## config.mk

```make
export PLATFORM = ihp-sg13g2
export DESIGN_NAME = vec_reduce_engine_flat
export DESIGN_NICKNAME = d
export VERILOG_FILES = /design/src/rtl/vec_reduce_engine_if.sv /design/src/rtl/vec_reduce_engine.sv /design/src/flat_wrapper.sv
export SDC_FILE = /design/constraint.sdc
export NUM_CORES = 1
export LEC_CHECK = 0
export BUFFER_PORTS_ARGS = -buffer_cell sg13g2_buf_2
export CAP_MARGIN = 30
export CORE_MARGIN = 22
export CORE_UTILIZATION = 30
export DETAILED_ROUTE_END_ITERATION = 16
export PLACE_DENSITY_LB_ADDON = 0.12
export SLEW_MARGIN = 0
export SYNTH_ARGS = -nofsm -noshare
export SYNTH_HDL_FRONTEND = slang
export SYNTH_SLANG_ARGS = --single-unit
export TNS_END_PERCENT = 100
```

## constraint.sdc

```tcl
create_clock -name fpga_clk1_50 -period 2.45 [get_ports fpga_clk1_50]
set_input_delay 0.1225 -clock fpga_clk1_50 [delete_from_list [all_inputs] [get_ports fpga_clk1_50]]
set_output_delay 0.1225 -clock fpga_clk1_50 [all_outputs]
set_load 0.1 [all_outputs]
```

## src/rtl/vec_reduce_engine_if.sv

```systemverilog
// vec_reduce_engine_if: control handshake, s2 memory port and result bus of the reduce engine.
// Revision 1.0
`default_nettype none

interface vec_reduce_engine_if #(
  parameter int DATA_WIDTH  = 32,
  parameter int ADDR_WIDTH  = 14,
  parameter int COUNT_WIDTH = 11
);
  logic                   start;
  logic [COUNT_WIDTH-1:0] cfg_count;
  logic                   busy;
  logic                   done;
  logic [ADDR_WIDTH-1:0]  mem_address;
  logic                   mem_write;
  logic [DATA_WIDTH-1:0]  mem_writedata;
  logic [DATA_WIDTH-1:0]  mem_readdata;
  logic [63:0]            result_sum;
  logic [DATA_WIDTH-1:0]  result_min;
  logic [DATA_WIDTH-1:0]  result_max;

  modport master (
    output start, cfg_count, mem_readdata,
    input  busy, done, mem_address, mem_write, mem_writedata,
    input  result_sum, result_min, result_max
  );

  modport slave (
    input  start, cfg_count, mem_readdata,
    output busy, done, mem_address, mem_write, mem_writedata,
    output result_sum, result_min, result_max
  );
endinterface

`default_nettype wire

```

## src/rtl/vec_reduce_engine.sv

```systemverilog
// vec_reduce_engine: streams product words from a source bank, reduces to sum/min/max and
// writes the four result words to a destination bank. Revision 1.0
`default_nettype none

module vec_reduce_engine #(
  parameter int DATA_WIDTH   = 32,
  parameter int INDEX_WIDTH  = 10,
  parameter int ADDR_WIDTH   = 14,
  parameter int SRC_BANK     = 2,
  parameter int DST_BANK     = 3,
  parameter int READ_LATENCY = 2
) (
  input  wire logic          fpga_clk1_50,
  input  wire logic          hps_fpga_reset_n,
  vec_reduce_engine_if.slave bus
);

  localparam int CW        = INDEX_WIDTH + 1;
  localparam int BANK_BITS = ADDR_WIDTH - INDEX_WIDTH;
  localparam int ACC_W     = 64;
  localparam logic [CW-1:0]        MAX_COUNT = CW'(1 << INDEX_WIDTH);
  localparam logic [BANK_BITS-1:0] SRC_SEL   = BANK_BITS'(SRC_BANK);
  localparam logic [BANK_BITS-1:0] DST_SEL   = BANK_BITS'(DST_BANK);

  typedef enum logic [2:0] {S_IDLE, S_READ, S_DRAIN, S_WRITE, S_DONE} state_t;

  state_t                   state_q, state_d;
  logic [CW-1:0]            cnt_q, cnt_d, idx_q, idx_d;
  logic [1:0]               wsel_q, wsel_d;
  logic [READ_LATENCY-1:0]  pipe_q, pipe_d, pipe_shift;
  logic [ACC_W-1:0]         acc_q, acc_d;
  logic [DATA_WIDTH-1:0]    min_q, min_d, max_q, max_d;
  logic                     busy_q, busy_d, done_q, done_d, mem_write_q, mem_write_d;
  logic [ADDR_WIDTH-1:0]    mem_address_q, mem_address_d;
  logic [DATA_WIDTH-1:0]    mem_writedata_q, mem_writedata_d;
  logic [ACC_W-1:0]         res_sum_q, res_sum_d;
  logic [DATA_WIDTH-1:0]    res_min_q, res_min_d, res_max_q, res_max_d;
  logic                     issue, enter_write;
  logic [CW-1:0]            cfg_clamped;
  logic [DATA_WIDTH-1:0]    rd;

  always_comb begin
    state_d         = state_q;
    cnt_d           = cnt_q;
    idx_d           = idx_q;
    wsel_d          = wsel_q;
    acc_d           = acc_q;
    min_d           = min_q;
    max_d           = max_q;
    busy_d          = busy_q;
    done_d          = 1'b0;
    mem_write_d     = mem_write_q;
    mem_address_d   = mem_address_q;
    mem_writedata_d = mem_writedata_q;
    res_sum_d       = res_sum_q;
    res_min_d       = res_min_q;
    res_max_d       = res_max_q;
    issue           = 1'b0;
    enter_write     = 1'b0;
    rd              = bus.mem_readdata;
    pipe_shift      = pipe_q << 1;
    cfg_clamped     = (bus.cfg_count > MAX_COUNT) ? MAX_COUNT : bus.cfg_count;

    // The pipe tail marks the cycle in which the word issued READ_LATENCY cycles ago is valid.
    if (pipe_q[READ_LATENCY-1]) begin
      acc_d = acc_q + ACC_W'(rd);
      min_d = (rd < min_q) ? rd : min_q;
      max_d = (rd > max_q) ? rd : max_q;
    end

    case (state_q)
      S_IDLE: begin
        if (bus.start) begin
          cnt_d         = cfg_clamped;
          idx_d         = '0;
          acc_d         = '0;
          min_d         = '1;
          max_d         = '0;
          busy_d        = 1'b1;
          mem_address_d = {SRC_SEL, {INDEX_WIDTH{1'b0}}};
          if (cfg_clamped == '0) enter_write = 1'b1;
          else                   state_d     = S_READ;
        end
      end
      S_READ: begin
        issue = 1'b1;
        if (idx_q + 1'b1 == cnt_q) begin
          state_d = S_DRAIN;
        end else begin
          idx_d         = idx_q + 1'b1;
          mem_address_d = {SRC_SEL, idx_d[INDEX_WIDTH-1:0]};
        end
      end
      S_DRAIN: begin
        if (pipe_shift == '0) enter_write = 1'b1;
      end
      S_WRITE: begin
        if (wsel_q == 2'd3) begin
          state_d     = S_DONE;
          mem_write_d = 1'b0;
          busy_d      = 1'b0;
          done_d      = 1'b1;
        end else begin
          wsel_d        = wsel_q + 2'd1;
          mem_address_d = {DST_SEL, INDEX_WIDTH'(wsel_d)};
          case (wsel_d)
            2'd1:    mem_writedata_d = acc_q[2*DATA_WIDTH-1:DATA_WIDTH];
            2'd2:    mem_writedata_d = min_q;
            default: mem_writedata_d = max_q;
          endcase
        end
      end
      S_DONE:  state_d = S_IDLE;
      default: state_d = S_IDLE;
    endcase

    // Results load from the post-capture values so they are valid in the first write cycle.
    if (enter_write) begin
      state_d         = S_WRITE;
      wsel_d          = 2'd0;
      mem_write_d     = 1'b1;
      mem_address_d   = {DST_SEL, {INDEX_WIDTH{1'b0}}};
      mem_writedata_d = acc_d[DATA_WIDTH-1:0];
      res_sum_d       = acc_d;
      res_min_d       = min_d;
      res_max_d       = max_d;
    end

    pipe_d = pipe_shift | READ_LATENCY'(issue);
  end

  always_ff @(posedge fpga_clk1_50) begin
    if (!hps_fpga_reset_n) begin
      state_q         <= S_IDLE;
      cnt_q           <= '0;
      idx_q           <= '0;
      wsel_q          <= '0;
      pipe_q          <= '0;
      acc_q           <= '0;
      min_q           <= '1;
      max_q           <= '0;
      busy_q          <= 1'b0;
      done_q          <= 1'b0;
      mem_write_q     <= 1'b0;
      mem_address_q   <= '0;
      mem_writedata_q <= '0;
      res_sum_q       <= '0;
      res_min_q       <= '0;
      res_max_q       <= '0;
    end else begin
      state_q         <= state_d;
      cnt_q           <= cnt_d;
      idx_q           <= idx_d;
      wsel_q          <= wsel_d;
      pipe_q          <= pipe_d;
      acc_q           <= acc_d;
      min_q           <= min_d;
      max_q           <= max_d;
      busy_q          <= busy_d;
      done_q          <= done_d;
      mem_write_q     <= mem_write_d;
      mem_address_q   <= mem_address_d;
      mem_writedata_q <= mem_writedata_d;
      res_sum_q       <= res_sum_d;
      res_min_q       <= res_min_d;
      res_max_q       <= res_max_d;
    end
  end

  assign bus.busy          = busy_q;
  assign bus.done          = done_q;
  assign bus.mem_write     = mem_write_q;
  assign bus.mem_address   = mem_address_q;
  assign bus.mem_writedata = mem_writedata_q;
  assign bus.result_sum    = res_sum_q;
  assign bus.result_min    = res_min_q;
  assign bus.result_max    = res_max_q;

endmodule

`default_nettype wire

```

## src/flat_wrapper.sv

```systemverilog
// flat-port wrapper written by rule: the top's interface ports become plain ports
module vec_reduce_engine_flat 
#(
  parameter int DATA_WIDTH   = 32,
  parameter int INDEX_WIDTH  = 10,
  parameter int ADDR_WIDTH   = 14,
  parameter int SRC_BANK     = 2,
  parameter int DST_BANK     = 3,
  parameter int READ_LATENCY = 2
)
  (fpga_clk1_50, hps_fpga_reset_n, bus_start, bus_cfg_count, bus_mem_readdata, bus_busy, bus_done, bus_mem_address, bus_mem_write, bus_mem_writedata, bus_result_sum, bus_result_min, bus_result_max);
  vec_reduce_engine_if #(.DATA_WIDTH(DATA_WIDTH), .ADDR_WIDTH(ADDR_WIDTH)) bus_i ();
  input  wire logic fpga_clk1_50;
  input  wire logic hps_fpga_reset_n;
  input wire logic [$bits(bus_i.start)-1:0] bus_start;
  input wire logic [$bits(bus_i.cfg_count)-1:0] bus_cfg_count;
  input wire logic [$bits(bus_i.mem_readdata)-1:0] bus_mem_readdata;
  output wire logic [$bits(bus_i.busy)-1:0] bus_busy;
  output wire logic [$bits(bus_i.done)-1:0] bus_done;
  output wire logic [$bits(bus_i.mem_address)-1:0] bus_mem_address;
  output wire logic [$bits(bus_i.mem_write)-1:0] bus_mem_write;
  output wire logic [$bits(bus_i.mem_writedata)-1:0] bus_mem_writedata;
  output wire logic [$bits(bus_i.result_sum)-1:0] bus_result_sum;
  output wire logic [$bits(bus_i.result_min)-1:0] bus_result_min;
  output wire logic [$bits(bus_i.result_max)-1:0] bus_result_max;
  assign bus_i.start = bus_start;
  assign bus_i.cfg_count = bus_cfg_count;
  assign bus_i.mem_readdata = bus_mem_readdata;
  assign bus_busy = bus_i.busy;
  assign bus_done = bus_i.done;
  assign bus_mem_address = bus_i.mem_address;
  assign bus_mem_write = bus_i.mem_write;
  assign bus_mem_writedata = bus_i.mem_writedata;
  assign bus_result_sum = bus_i.result_sum;
  assign bus_result_min = bus_i.result_min;
  assign bus_result_max = bus_i.result_max;
  vec_reduce_engine #(.DATA_WIDTH(DATA_WIDTH), .INDEX_WIDTH(INDEX_WIDTH), .ADDR_WIDTH(ADDR_WIDTH), .SRC_BANK(SRC_BANK), .DST_BANK(DST_BANK), .READ_LATENCY(READ_LATENCY)) u_core (.fpga_clk1_50(fpga_clk1_50), .hps_fpga_reset_n(hps_fpga_reset_n), .bus(bus_i));
endmodule
```

## Word-level counts from Yosys, hierarchy flattened

Cells that the tools add are included.

| storage, ports and cells | value |
|---|---|
| bits in registers | 334 |
| input bits | 46 |
| output and inout port bits | 177 |
| word-level logic and storage cells | 111 |

| cells by class | value |
|---|---|
| add/subtract/negate cells | 3 |
| order comparisons | 3 |
| equality and inequality tests | 21 |
| mux-type cells | 41 |
| bitwise gates (word level) | 4 |
| reduce and logical (&&, ||, !) cells | 21 |

Operator list:

| operator | number |
|---|---|
| $mux 32 | 11 |
| $mux 64 | 3 |
| $add 64x32->64 | 1 |
| $pmux 32 s2 | 1 |
| $mux 14 | 3 |
| $pmux 14 s3 | 1 |
| $mux 11 | 3 |
| $gt 32x32->1 | 1 |
| $lt 32x32->1 | 1 |
| $pmux 11 s2 | 1 |
| $mux 12 | 1 |
| $mux 3 | 4 |
| $ne 3x2->1 const B | 4 |
| $pmux 3 s4 | 1 |
| $add 11x1->11 const B | 1 |
| $eq 11x11->1 | 1 |
| $gt 11x11->1 const B | 1 |
| $logic_not 11->1 | 1 |
| $reduce_and 2->1 | 5 |
| $reduce_and 5->1 | 2 |
| $mux 1 | 9 |
| $ne 2x1->1 const B | 4 |
| $ne 2x2->1 const B | 4 |
| $reduce_and 4->1 | 2 |
| 17 further kinds | 27 |

## Depth between registers and ports, before layout

Gate-level depths: netlist (run 1).

| logic depth | value |
|---|---|
| depth in word-level cells | 8 |
| gate-level depth with buffers | 17 |
| gate-level depth less buffers | 9 |

## Least setup slack after synthesis (run 1)

OpenSTA, ideal clock, no wires.

| path | value |
|---|---|
| path type | flip-flop to flip-flop |
| start point | register u_core.idx_q[2] |
| end point | register u_core.mem_address_q[6] (netlist: u_core.bus.mem_address[6]) |
| setup time | 0.128 ns |
| arrival | 1.819 ns |
| data required time | 2.322 ns |
| setup slack | 0.503 ns |
| cell stages (with the launch flop) | 18 |
| buffers on the path | 8 |
| clock period less this slack | 1.947 ns |
| cell sequence | dfrbpq_1 > buf_8 > and3_2 > buf_8 > nand4_1 > buf_4 > or2_1 > buf_4 > nor2_2 > buf_8 > o21ai_1 > or4_1 > buf_4 > a221oi_1 > buf_2 > buf_8 > nand3_1 > o21ai_1 |

| between the ends | value |
|---|---|
| longest elaborated chain between the ends | 4 |
| elaborated cells on any way between the ends | 6 |
| those cells by class | add/sub: 1; eq/ne: 2; mux: 2; reduce/logical: 1 |

Ends and longest elaborated chain:

| element | RTL line | source |
|---|---|---|
| start, declared | vec_reduce_engine.sv:28 | `logic [CW-1:0] cnt_q, cnt_d, idx_q, idx_d;` |
| start signal, assigned | vec_reduce_engine.sv:153 | `idx_q <= idx_d;` |
| $add 11x1->11 (*) | vec_reduce_engine.sv:87, vec_reduce_engine.sv:90 |  |
| $eq 11x11->1 | vec_reduce_engine.sv:87 | `if (idx_q + 1'b1 == cnt_q) begin` |
| $ne 2x2->1 (no source line) | - |  |
| $reduce_and 4->1 (no source line) | - |  |
| end signal, assigned | vec_reduce_engine.sv:162 | `mem_address_q <= mem_address_d;` |
| end, declared | vec_reduce_engine.sv:34 | `logic [ADDR_WIDTH-1:0] mem_address_q, mem_address_d;` |

Every way passes the cells marked *; elsewhere a longest branch is shown, timed or not. The select of a mux whose other input is x is not followed.
A chain may end at the register's enable or synchronous reset.

## Worst setup path in the final report (run 1)

| path | value |
|---|---|
| start point | register u_core.acc_q[0] |
| end point | register u_core.acc_q[29] |

| between the ends | value |
|---|---|
| longest elaborated chain between the ends | 4 |

Ends and longest elaborated chain:

| element | RTL line | source |
|---|---|---|
| start, declared | vec_reduce_engine.sv:31 | `logic [ACC_W-1:0] acc_q, acc_d;` |
| start signal, assigned | vec_reduce_engine.sv:139 | `acc_q <= '0;` |
| start signal, assigned | vec_reduce_engine.sv:156 | `acc_q <= acc_d;` |
| $add 64x32->64 (*) | vec_reduce_engine.sv:66 | `acc_d = acc_q + ACC_W'(rd);` |
| $mux 64 (*) | vec_reduce_engine.sv:65 | `if (pipe_q[READ_LATENCY-1]) begin` |
| $mux 64 | vec_reduce_engine.sv:73 | `if (bus.start) begin` |
| $mux 64 (*) | vec_reduce_engine.sv:71 | `case (state_q)` |

Every way passes the cells marked *; elsewhere a longest branch is shown, timed or not.

==> reports/results.tsv, run 1 <==
metric	value	unit
status	finished clean	
die_w	420	µm
core_area	140000	µm²
vias	22118	
min_period_over_period	93.7	%
cts_buffers	51	
crit_chain	a21o_2, a21oi_2, a221oi_1, buf_2, a221oi_1, buf_1, a21o_1, a21oi_1, a221oi_1, mux2_1, a21oi_1	
io_pins	223	
yosysSeqAreaShare	38.4	%
num-nets-final	3651	
required	2.61	ns
synth-main-ff-cell	dfrbpq_1	
synth_area	42400	µm²
synth_warnings	1	
drt-vias-per-instance	6.13	
ant_nets	0	
placementRows	99	
worst-path-max-fanout	6	
grt_max_degree	9	
clock_path_buffers	3	
drtIter0Drc	1073	
setup_tns	0	ns
slew_headroom	83.2	%
gp_congestion	0.508	
cpMostUsedCell	a221oi_1	
synth_cells	3055	
tightest_slew	0.421	ns
wirelength	119000	µm
drv_fanout	0	
grt_pass1_vias	22409	
grt_setup_unrepaired	no	
finalSetupViolCount	0	
cpMaxStageDelayCell	a221oi_1	
drtPass1Iterations	5	
portBuffers	220	
syn2layout_area_growth	15.0	%
path_clk_slew	0.03	ns
r2r-end	u_core.acc_q[29]	
globalRoute.totalOverflow	0	
cts_setup_buffers	0	
cp-start-kind	flop	
drive_above_1_share	10.2	%
worstHoldStart	hps_fpga_reset_n	
utilization	34.7	%
power.density	294	nW/µm²
p_leak	5910	nW
n_fill_cell	9385	
fin_skew	0.00960	ns
drc	0	
setup_ws	0.154	ns
endpoint_kind	flop	
grt_pass1_wl	173000	µm
cap_violations	0	
whs_path_depth	3	
die_height	420	µm
crit_arrival	2.46	ns
drv_slew	0	
post-place-ws	0.121	ns
ys_seq_elements	332	
hp-class	primary input to flop	
power	14.3	mW
postLayoutCellArea	48800	µm²
dpl_cell_area	46000	µm²
tap_cells	0	
holdPathEnd	u_core.idx_q[6]	
start_util	30.2	%
htree_levels	3	
wl_per_cell	33.0	µm
avgSynthCellArea	13.9	µm²
hpwl	97700	µm
period_needed	2.30	ns
clkLatencyLatePin	0.30	ns
cts.root.buffer_cell	buf_16	
cts_tree	built	
crit_path_max_incr_delay	0.35	ns
dieArea	176000	µm²
fmax	435	MHz
synth.distinct_cells	40	
worstReg2RegStart	u_core.acc_q[0]	
final_hold_viol_count	0	
regToRegSetupSlack	0.15	ns
cts_sinks	332	
ir_worst_vdd	7.85	mV
reg2regPathDepth	11	
crit_type	flop to flop	
antennaDiodeCount	0	
antenna_found_initial	0	
grt_usage	8.60	%
## placed cells by master (no fill, tap or decap), types with 48 or more instances in the layout
cell type	count
and3_1	48
xnor2_1	61
nor4_1	52
nand2_1	309
dfrbpq_1	331
mux2_1	75
nor2_1	184
buf_16	57
buf_2	263
buf_1	315
or3_1	78
a21o_1	48
tiehi	332
and2_1	59
nand2b_1	153
a21oi_1	217
o21ai_1	331
nand3_1	180
nor3_1	102
inv_1	82
## cells in the mapped netlist, types with 20 or more instances
cell      count  area (µm²)
nor3_1      102         925
buf_2       102         925
nand4_1      36         392
or4_1        40         581
or2_1        20         181
nand2_1     309        2240
a21oi_1     218        1980
nor4_1       52         566
nand3_1     180        1630
nand2b_1    153        1390
dfrbpq_1    332       16300
inv_1        82         446
and2_1       59         535
a21o_1       48         610
nor2b_1      40         363
or3_1        78         991
xor2_1       29         421
o21ai_1     331        3000
buf_1       292        2120
nor2_1      184        1340
xnor2_1      61         885
mux2_1       75        1360
a22oi_1      27         293
a221oi_1     36         523
and3_1       48         610
buf_4        42         610
nand3b_1     40         508
## per-stage QoR
| step | std cells | hold slack (ns) |
|---|---|---|
| 5_1_grt | 3610 | 0.0375 |
| 2_1_floorplan | 3387 | 0.233 |
| 3_3_place_gp | 3542 | 0.275 |
| 4_1_cts | 3610 | 0.0300 |
| 3_5_place_dp | 3542 | 0.277 |
| 6_report | 3610 | 0.0881 |
## registers in the layout (all words and copies together) (netlist names), 12 cells and up
name,count
u_core.bus.result_min,32
u_core.bus.mem_address,12
u_core.bus.mem_writedata,32
u_core.acc_q,64
u_core.min_q,32
u_core.bus.result_sum,64
u_core.max_q,32
u_core.bus.result_max,32
## critical path: cells and delay by family (launching register included)
kind / cells / cell delay, ns
multiplexers: 1 / 0.23
AO/OA/AOI/OAI: 8 / 1.42
buffers and inverters: 2 / 0.32
flip-flops: 1 / 0.20
## cell families (layout without fill, tap and decap cells)
family          after synthesis  in the layout  synth area share, %
buf+inv                     534            757                 10.5
flops                       332            332                 38.4
simple gates               1359           1359                 29.5
other cells                   2            334               0.0343
compound gates              663            663                 15.2
mux                          75             75                 3.21
xor+xnor                     90             90                 3.08
## metal layers
layer / wire (µm) / global-route usage (%) / vias up
Metal4: 3390 / 0.123 / 0
Metal1: - / - / 11406
Metal5: 0 / 0 / -
Metal3: 57800 / 15.1 / 514
Metal2: 57900 / 19.6 / 10198
## worst max path at each step
stage | slack [ns] | to | startpoint
3_5_place_dp | 0.12 | u_core.max_q[9] | bus_mem_readdata[0]
3_3_place_gp | 0.17 | u_core.bus.result_max[29] | bus_mem_readdata[5]
2_1_floorplan | 0.50 | u_core.bus.mem_address[6] | u_core.idx_q[2]
5_1_grt | 0.0007 | u_core.bus.mem_address[0] | u_core.idx_q[1]
6_report | 0.15 | u_core.acc_q[29] | u_core.acc_q[0]
4_1_cts | 0.16 | u_core.bus.result_max[29] | u_core.max_q[0]
## what timing repair did
action | in CTS | in global routing
endpoints found under the hold margin | 10 | 0
hold buffers | 10 | 0
resized for setup | 0 | 3
setup endpoints to repair | 0 | 17
## layout make-up
| type | count | area, µm² | area share (%) |
|---|---|---|---|
| clock buffers | 57 | 2590 | 5.30 |
| clock inverters | 1 | 10.9 | 0.0223 |
| inverters | 83 | 454 | 0.930 |
| multi-input cells | 2187 | 21600 | 44.4 |
| flip-flops and latches | 332 | 16300 | 33.4 |
| tie cells | 334 | 2420 | 4.97 |
| repair buffers | 616 | 5370 | 11.0 |
## power breakdown
group          switching (mW)  internal [mW]
registers              0.0965           7.45
logic                    1.08          0.471
clock network            1.83           3.38
(Power assumes the default switching activity.)
==> run 2: changes to the inputs <==
- ABC_AREA: unset -> 1
- CTS_CLUSTER_DIAMETER: unset -> 100
==> reports/results.tsv, run 2 <==
metric	value	unit	change
drive_above_1_share	15.7	%	+5.6 points
setup_ws	-0.164	ns	-0.317 ns
ant_nets	0		unchanged
yosysSeqAreaShare	49.5	%	+11 points
cts.root.buffer_cell	buf_16		
synth_warnings	1		unchanged
synth.distinct_cells	40		unchanged
layout_common_cells	inv_1 (391), tiehi (332), dfrbpq_1 (330)		
wl_metal3	43800	µm	-24%
start_util	30.2	%	+0.067 points
ir_worst_vdd	42.4	mV	+440%
path_buf_inv	7		+5
fmax	383	MHz	-12%
crit_arrival	2.79	ns	+0.33 ns
path_delay_family	simple AND/OR/NAND/NOR gates		
antenna_found_initial	0		unchanged
portBuffers	220		unchanged
worstReg2RegStart	u_core.acc_q[1]		
finalSetupViolCount	60		+60
regToRegSetupSlack	-0.16	ns	-0.32 ns
hp-class	primary input to flop		
die_height	375	µm	-11%
htree_levels	3		unchanged
clkLatencyLatePin	0.29	ns	about the same
grt_usage	8.43	%	-0.17 points
crit_path_max_incr_delay	0.20	ns	-0.15 ns
violations	negative setup slack		
cpMostUsedCell	nand2_2		
placementRows	87		-12%
syn2layout_area_growth	26.7	%	
synth-main-ff-cell	dfrbpq_1		
gp_congestion	0.529		+4.2%
whs_path_depth	3		unchanged
holdPathEnd	u_core.max_q[6]		
globalRoute.totalOverflow	0		unchanged
period_needed	2.61	ns	+0.317 ns
num-nets-final	3141		-14%
cts_tree	built		
post-place-ws	-0.197	ns	-0.318 ns
wirelength	92800	µm	-22%
drv_slew	0		unchanged
r2r-end	u_core.acc_q[51]		
cts_buffers	53		+3.9%
reg2regPathDepth	35		+24
grt_setup_unrepaired	yes		
dieArea	141000	µm²	-20%
synth.most_common_cell	inv_1		
antennaDiodeCount	0		unchanged
cts_sinks	332		unchanged
slew_headroom	77.1	%	-6.2 points
yosys-top-cells-area	dfrbpq_1 (49%), nand2_1 (7.2%), o21ai_1 (6.6%)		
grt_pass1_vias	17580		-22%
yosys-top-cells-count	inv_1 (396), dfrbpq_1 (332), nand2_1 (324), o21ai_1 (239), nor2_1 (185)		
metal4_length	2160	µm	-36%
drc	0		unchanged
cap_violations	0		unchanged
cpMaxStageDelayCell	dfrbpq_2		
tap_cells	0		unchanged
hpwl	76000	µm	-22%
synth_cells	2318		-24%
core_area	109000	µm²	-23%
worst-path-max-fanout	4		-2
fin_skew	0.0106	ns	+0.000978 ns
avgSynthCellArea	14.2	µm²	+2.3%
final_hold_viol_count	0		unchanged
required	2.63	ns	+0.02 ns
metal2_length	46800	µm	-19%
synth_top_area_share	49.5	%	+11 points
die_w	375	µm	-11%
cp-start-kind	flop		
postLayoutCellArea	41700	µm²	-15%
drv_fanout	0		unchanged
power	18.8	mW	+31%
drt-vias-per-instance	5.46		-11%
p_leak	4360	nW	-26%
worstHoldStart	bus_mem_readdata[6]		
tightest_slew	0.575	ns	+0.155 ns
drtIter0Drc	714		-33%
final_common_cell	inv_1		
synth_area	32900	µm²	-22%
min_period_over_period	107	%	+13 points
grt_max_degree	9		unchanged
io_pins	223		unchanged
crit_type	flop to flop		
power.density	450	nW/µm²	+53%
vias	16968		-23%
endpoint_kind	flop		
status	complete, but fails checks		
grt_pass1_wl	134000	µm	-22%
clock_path_buffers	3		unchanged
dpl_cell_area	37800	µm²	-18%
ys_seq_elements	332		unchanged
yosysTopAreaCell	dfrbpq_1		
drtPass1Iterations	5		unchanged
wl_per_cell	29.9	µm	-9.5%
path_clk_slew	0.03	ns	about the same
-- run 2: routing by layer --
metal	global-route usage, %	vias up	part of all wire, %
Metal1	-	9012	-
Metal2	19.4	7680	50
Metal3	14.5	276	47
Metal4	0.221	0	2.3
Metal5	0	-	0
-- run 2: how the worst max path moves through the flow --
stage	start	endpoint	slack [ns]	cells past startpoint
after floorplan	u_core.idx_q[0]	u_core.bus.mem_address[7]	0.21	27
after global placement	bus_mem_readdata[0]	u_core.bus.result_sum[48]	-0.15	30
after detailed placement	bus_mem_readdata[1]	u_core.bus.result_sum[52]	-0.20	31
after CTS	u_core.acc_q[1]	u_core.bus.result_sum[56]	-0.07	31
after global routing	u_core.acc_q[1]	u_core.bus.result_sum[51]	-0.35	32
final	u_core.acc_q[1]	u_core.acc_q[51]	-0.16	35
-- run 2: through the flow --
stage | hold WS [ns] | setup TNS (ns) | util, % | instances
floorplan | 0.226 | 0 | - | 2650
global placement | 0.260 | -3.73 | 34.7 | 2954
detailed placement | 0.261 | -6.85 | 34.7 | 2954
CTS | 0.0448 | -0.815 | 38.0 | 3104
global route | 0.0564 | -19.17 | 38.3 | 3105
finish | 0.0949 | -4.30 | 38.3 | 3105
-- run 2: layout make-up --
type / count / area, µm²
Fill cell: 7125 / 67100
Sequential cell: 332 / 16300
Multi-Input combinational cell: 1423 / 13100
Timing Repair Buffer: 545 / 4920
Clock buffer: 59 / 2650
Tie cell: 334 / 2420
Inverter: 406 / 2260
Clock inverter: 6 / 41.7
-- run 2: cell families after synthesis --
kind of cell / after synthesis / synth area share, %
and+or+nand+nor: 836 / 21.2
buffers and inverters: 561 / 11.5
AOI/OAI and AO/OA: 559 / 16.6
DFF: 332 / 49.5
xor gates and xnor gates: 28 / 1.24
other: 2 / 0.0441
-- run 2: worst register-to-register path: cells and delay by family, from the launching register on --
family                 cells  stage delay (ns)
buffers and inverters      7             0.58
AOI/OAI and AO/OA          2             0.14
and+or+nand+nor           26             1.57
DFF                        1             0.20
-- run 2: timing repair --
action	CTS	global route
setup endpoints to repair	71	179
hold buffers	11	0
setup buffers	76	46
hold endpoints to repair	12	0
gates resized for setup	23	80
pin swaps	21	59
-- run 2: report_power, final --
part | total [mW] | switching (mW) | internal, mW
logic | 4.79 | 3.63 | 1.16
registers | 8.69 | 0.326 | 8.36
clock network | 5.28 | 1.79 | 3.48
total | 18.8 | 5.75 | 13.0
==> run 3: changes to the inputs <==
- GPL_TIMING_DRIVEN: unset -> 1
- PLACE_DENSITY_LB_ADDON: 0.12 -> unset
==> reports/results.tsv, run 3 (synthesis gave the netlist of run 2 again) <==
metric	value	unit	change
power.density	454	nW/µm²	+1.0%
dieArea	141000	µm²	unchanged
period_needed	2.48	ns	-0.130 ns
wirelength	89600	µm	-3.4%
grt_setup_unrepaired	yes		
status	complete, but fails checks		
crit_path_start	u_core.acc_q[0]		
worstHoldStart	bus_cfg_count[0]		
combPwrFrac	25.3	%	-0.2 points
final_common_cell	inv_1		
drtIter0Drc	962		+35%
drive_above_1_share	14.9	%	-0.84 points
drt-vias-per-instance	5.62		+2.9%
required	2.61	ns	-0.02 ns
layout_common_cells	inv_1 (389), tiehi (332), dfrbpq_1 (328)		
path_delay_family	simple AND/OR/NAND/NOR gates		
r2r-end	u_core.bus.result_sum[48]		
crit_end	u_core.bus.result_sum[48]		
die_height	375	µm	unchanged
regToRegSetupSlack	-0.03	ns	+0.13 ns
reg2regPathDepth	29		-17%
setup_ws	-0.0338	ns	+0.130 ns
p_int	12.9	mW	-0.68%
ant_nets	0		unchanged
cts_buffers	52		-1.9%
die_w	375	µm	unchanged
hpwl	74700	µm	-1.6%
metal2_length	43700	µm	-6.7%
grt_pass1_vias	16783		-4.5%
power_frac_clock	27.8	%	-0.3 points
globalRoute.totalOverflow	0		unchanged
placementRows	87		unchanged
crit_path_max_incr_delay	0.19	ns	about the same
drv_fanout	0		unchanged
path_buf_inv	1		-6
metal4_length	3180	µm	+47%
violations	negative setup slack		
clkLatencyLatePin	0.29	ns	about the same
min_period_over_period	101	%	-5.3 points
fmax	403	MHz	+5.2%
utilization	37.5	%	-0.84 points
grt_usage	8.02	%	-0.41 points
cts_sinks	332		unchanged
vias	17042		+0.44%
post-place-ws	-0.00811	ns	+0.189 ns
core_area	109000	µm²	unchanged
crit_type	flop to flop		
drv_slew	0		unchanged
p_switching	5.61	mW	-2.4%
antenna_found_initial	0		unchanged
cpMaxStageDelayCell	dfrbpq_2		
setup_tns	-0.0703	ns	+4.23 ns
start_util	30.2	%	unchanged
cpMostUsedCell	nand2_2		
drc	0		unchanged
io_pins	223		unchanged
cts_tree	built		
wl_metal3	42300	µm	-3.5%
portBuffers	220		unchanged
fin_skew	0.00753	ns	-0.00304 ns
switching_share	30.3	%	-0.36 points
htree_levels	3		unchanged
antennaDiodeCount	0		unchanged
grt_max_degree	9		unchanged
wl_per_cell	29.5	µm	-1.1%
gp_congestion	0.558		+5.5%
tap_cells	0		unchanged
crit_arrival	2.65	ns	-0.14 ns
p_leak	4420	nW	+1.4%
grt_pass1_wl	127000	µm	-5.4%
cts.root.buffer_cell	buf_16		
worst-path-max-fanout	5		+1
clock_path_buffers	3		unchanged
drtPass1Iterations	5		unchanged
slew_headroom	81.6	%	+4.6 points
finalSetupViolCount	3		-95%
syn2layout_area_growth	24.0	%	
cap_violations	0		unchanged
worstReg2RegStart	u_core.acc_q[0]		
endpoint_kind	flop		
final_hold_viol_count	0		unchanged
tightest_slew	0.460	ns	-0.115 ns
seq_power_share	46.9	%	+0.6 points
power	18.5	mW	-1.2%
num-nets-final	3070		-2.3%
hp-class	primary input to flop		
path_clk_slew	0.02	ns	about the same
ir_worst_vdd	28.4	mV	-33%
cp.depth	29		-17%
cp-start-kind	flop		
run 3: worst min-delay path by stage:
| stage | end | cells past startpoint |
|---|---|---|
| 6_report | u_core.cnt_q[0] | 3 |
| 5_1_grt | u_core.bus.busy | 3 |
| 4_1_cts | u_core.bus.busy | 3 |
| 3_5_place_dp | u_core.pipe_q[1] | 2 |
| 3_3_place_gp | u_core.pipe_q[1] | 2 |
| 2_1_floorplan | u_core.cnt_q[0] | 2 |
run 3: final cells by class:
type,count,area [µm²]
multi-input cells,1423,13000
repair buffers,475,4120
clock inverters,4,25.4
tie cells,334,2420
inverters,406,2270
fillers,7115,68000
flip-flops and latches,332,16300
clock buffers,58,2630
run 3: timing repair:
action	4_1_cts	5_1_grt
gates resized for setup	0	73
hold buffers	9	0
setup endpoints to repair	0	135
setup buffers	0	64
hold endpoints to repair	9	0
run 3: power groups by stage:
stage               Clock (mW)  Combinational, mW  Sequential, mW
finish                    5.15               4.69            8.69
global route              5.38               5.06            8.75
CTS                       5.20               4.61            8.69
detailed placement           0               4.59            8.74
global placement             0               4.55            8.73
floorplan                    0               1.78            10.3
run 3: routing by layer:
metal   share of wire [%]  up-vias  GRT usage (%)
Metal1                  -     8856              -
Metal2                 49     7685           18.3
Metal3                 47      484           14.0
Metal4                3.5       17         0.0418
Metal5               0.47        -          0.103
run 3: worst register-to-register path, delay by kind of cell, from the launching register on:
| family | cells | stage delay, ns |
|---|---|---|
| DFF | 1 | 0.19 |
| and+or+nand+nor | 23 | 1.56 |
| buffers and inverters | 1 | 0.11 |
| AOI/OAI and AO/OA | 5 | 0.49 |
run 3: per-stage QoR:
| stage | hold WS, ns | std cells | cell area, µm² |
|---|---|---|---|
| after floorplan | 0.226 | 2650 | 35300 |
| after global placement | 0.255 | 2896 | 37200 |
| after detailed placement | 0.259 | 2897 | 37200 |
| after CTS | 0.00345 | 2968 | 40000 |
| after global routing | 0.00418 | 3032 | 40800 |
| final | 0.0597 | 3032 | 40800 |
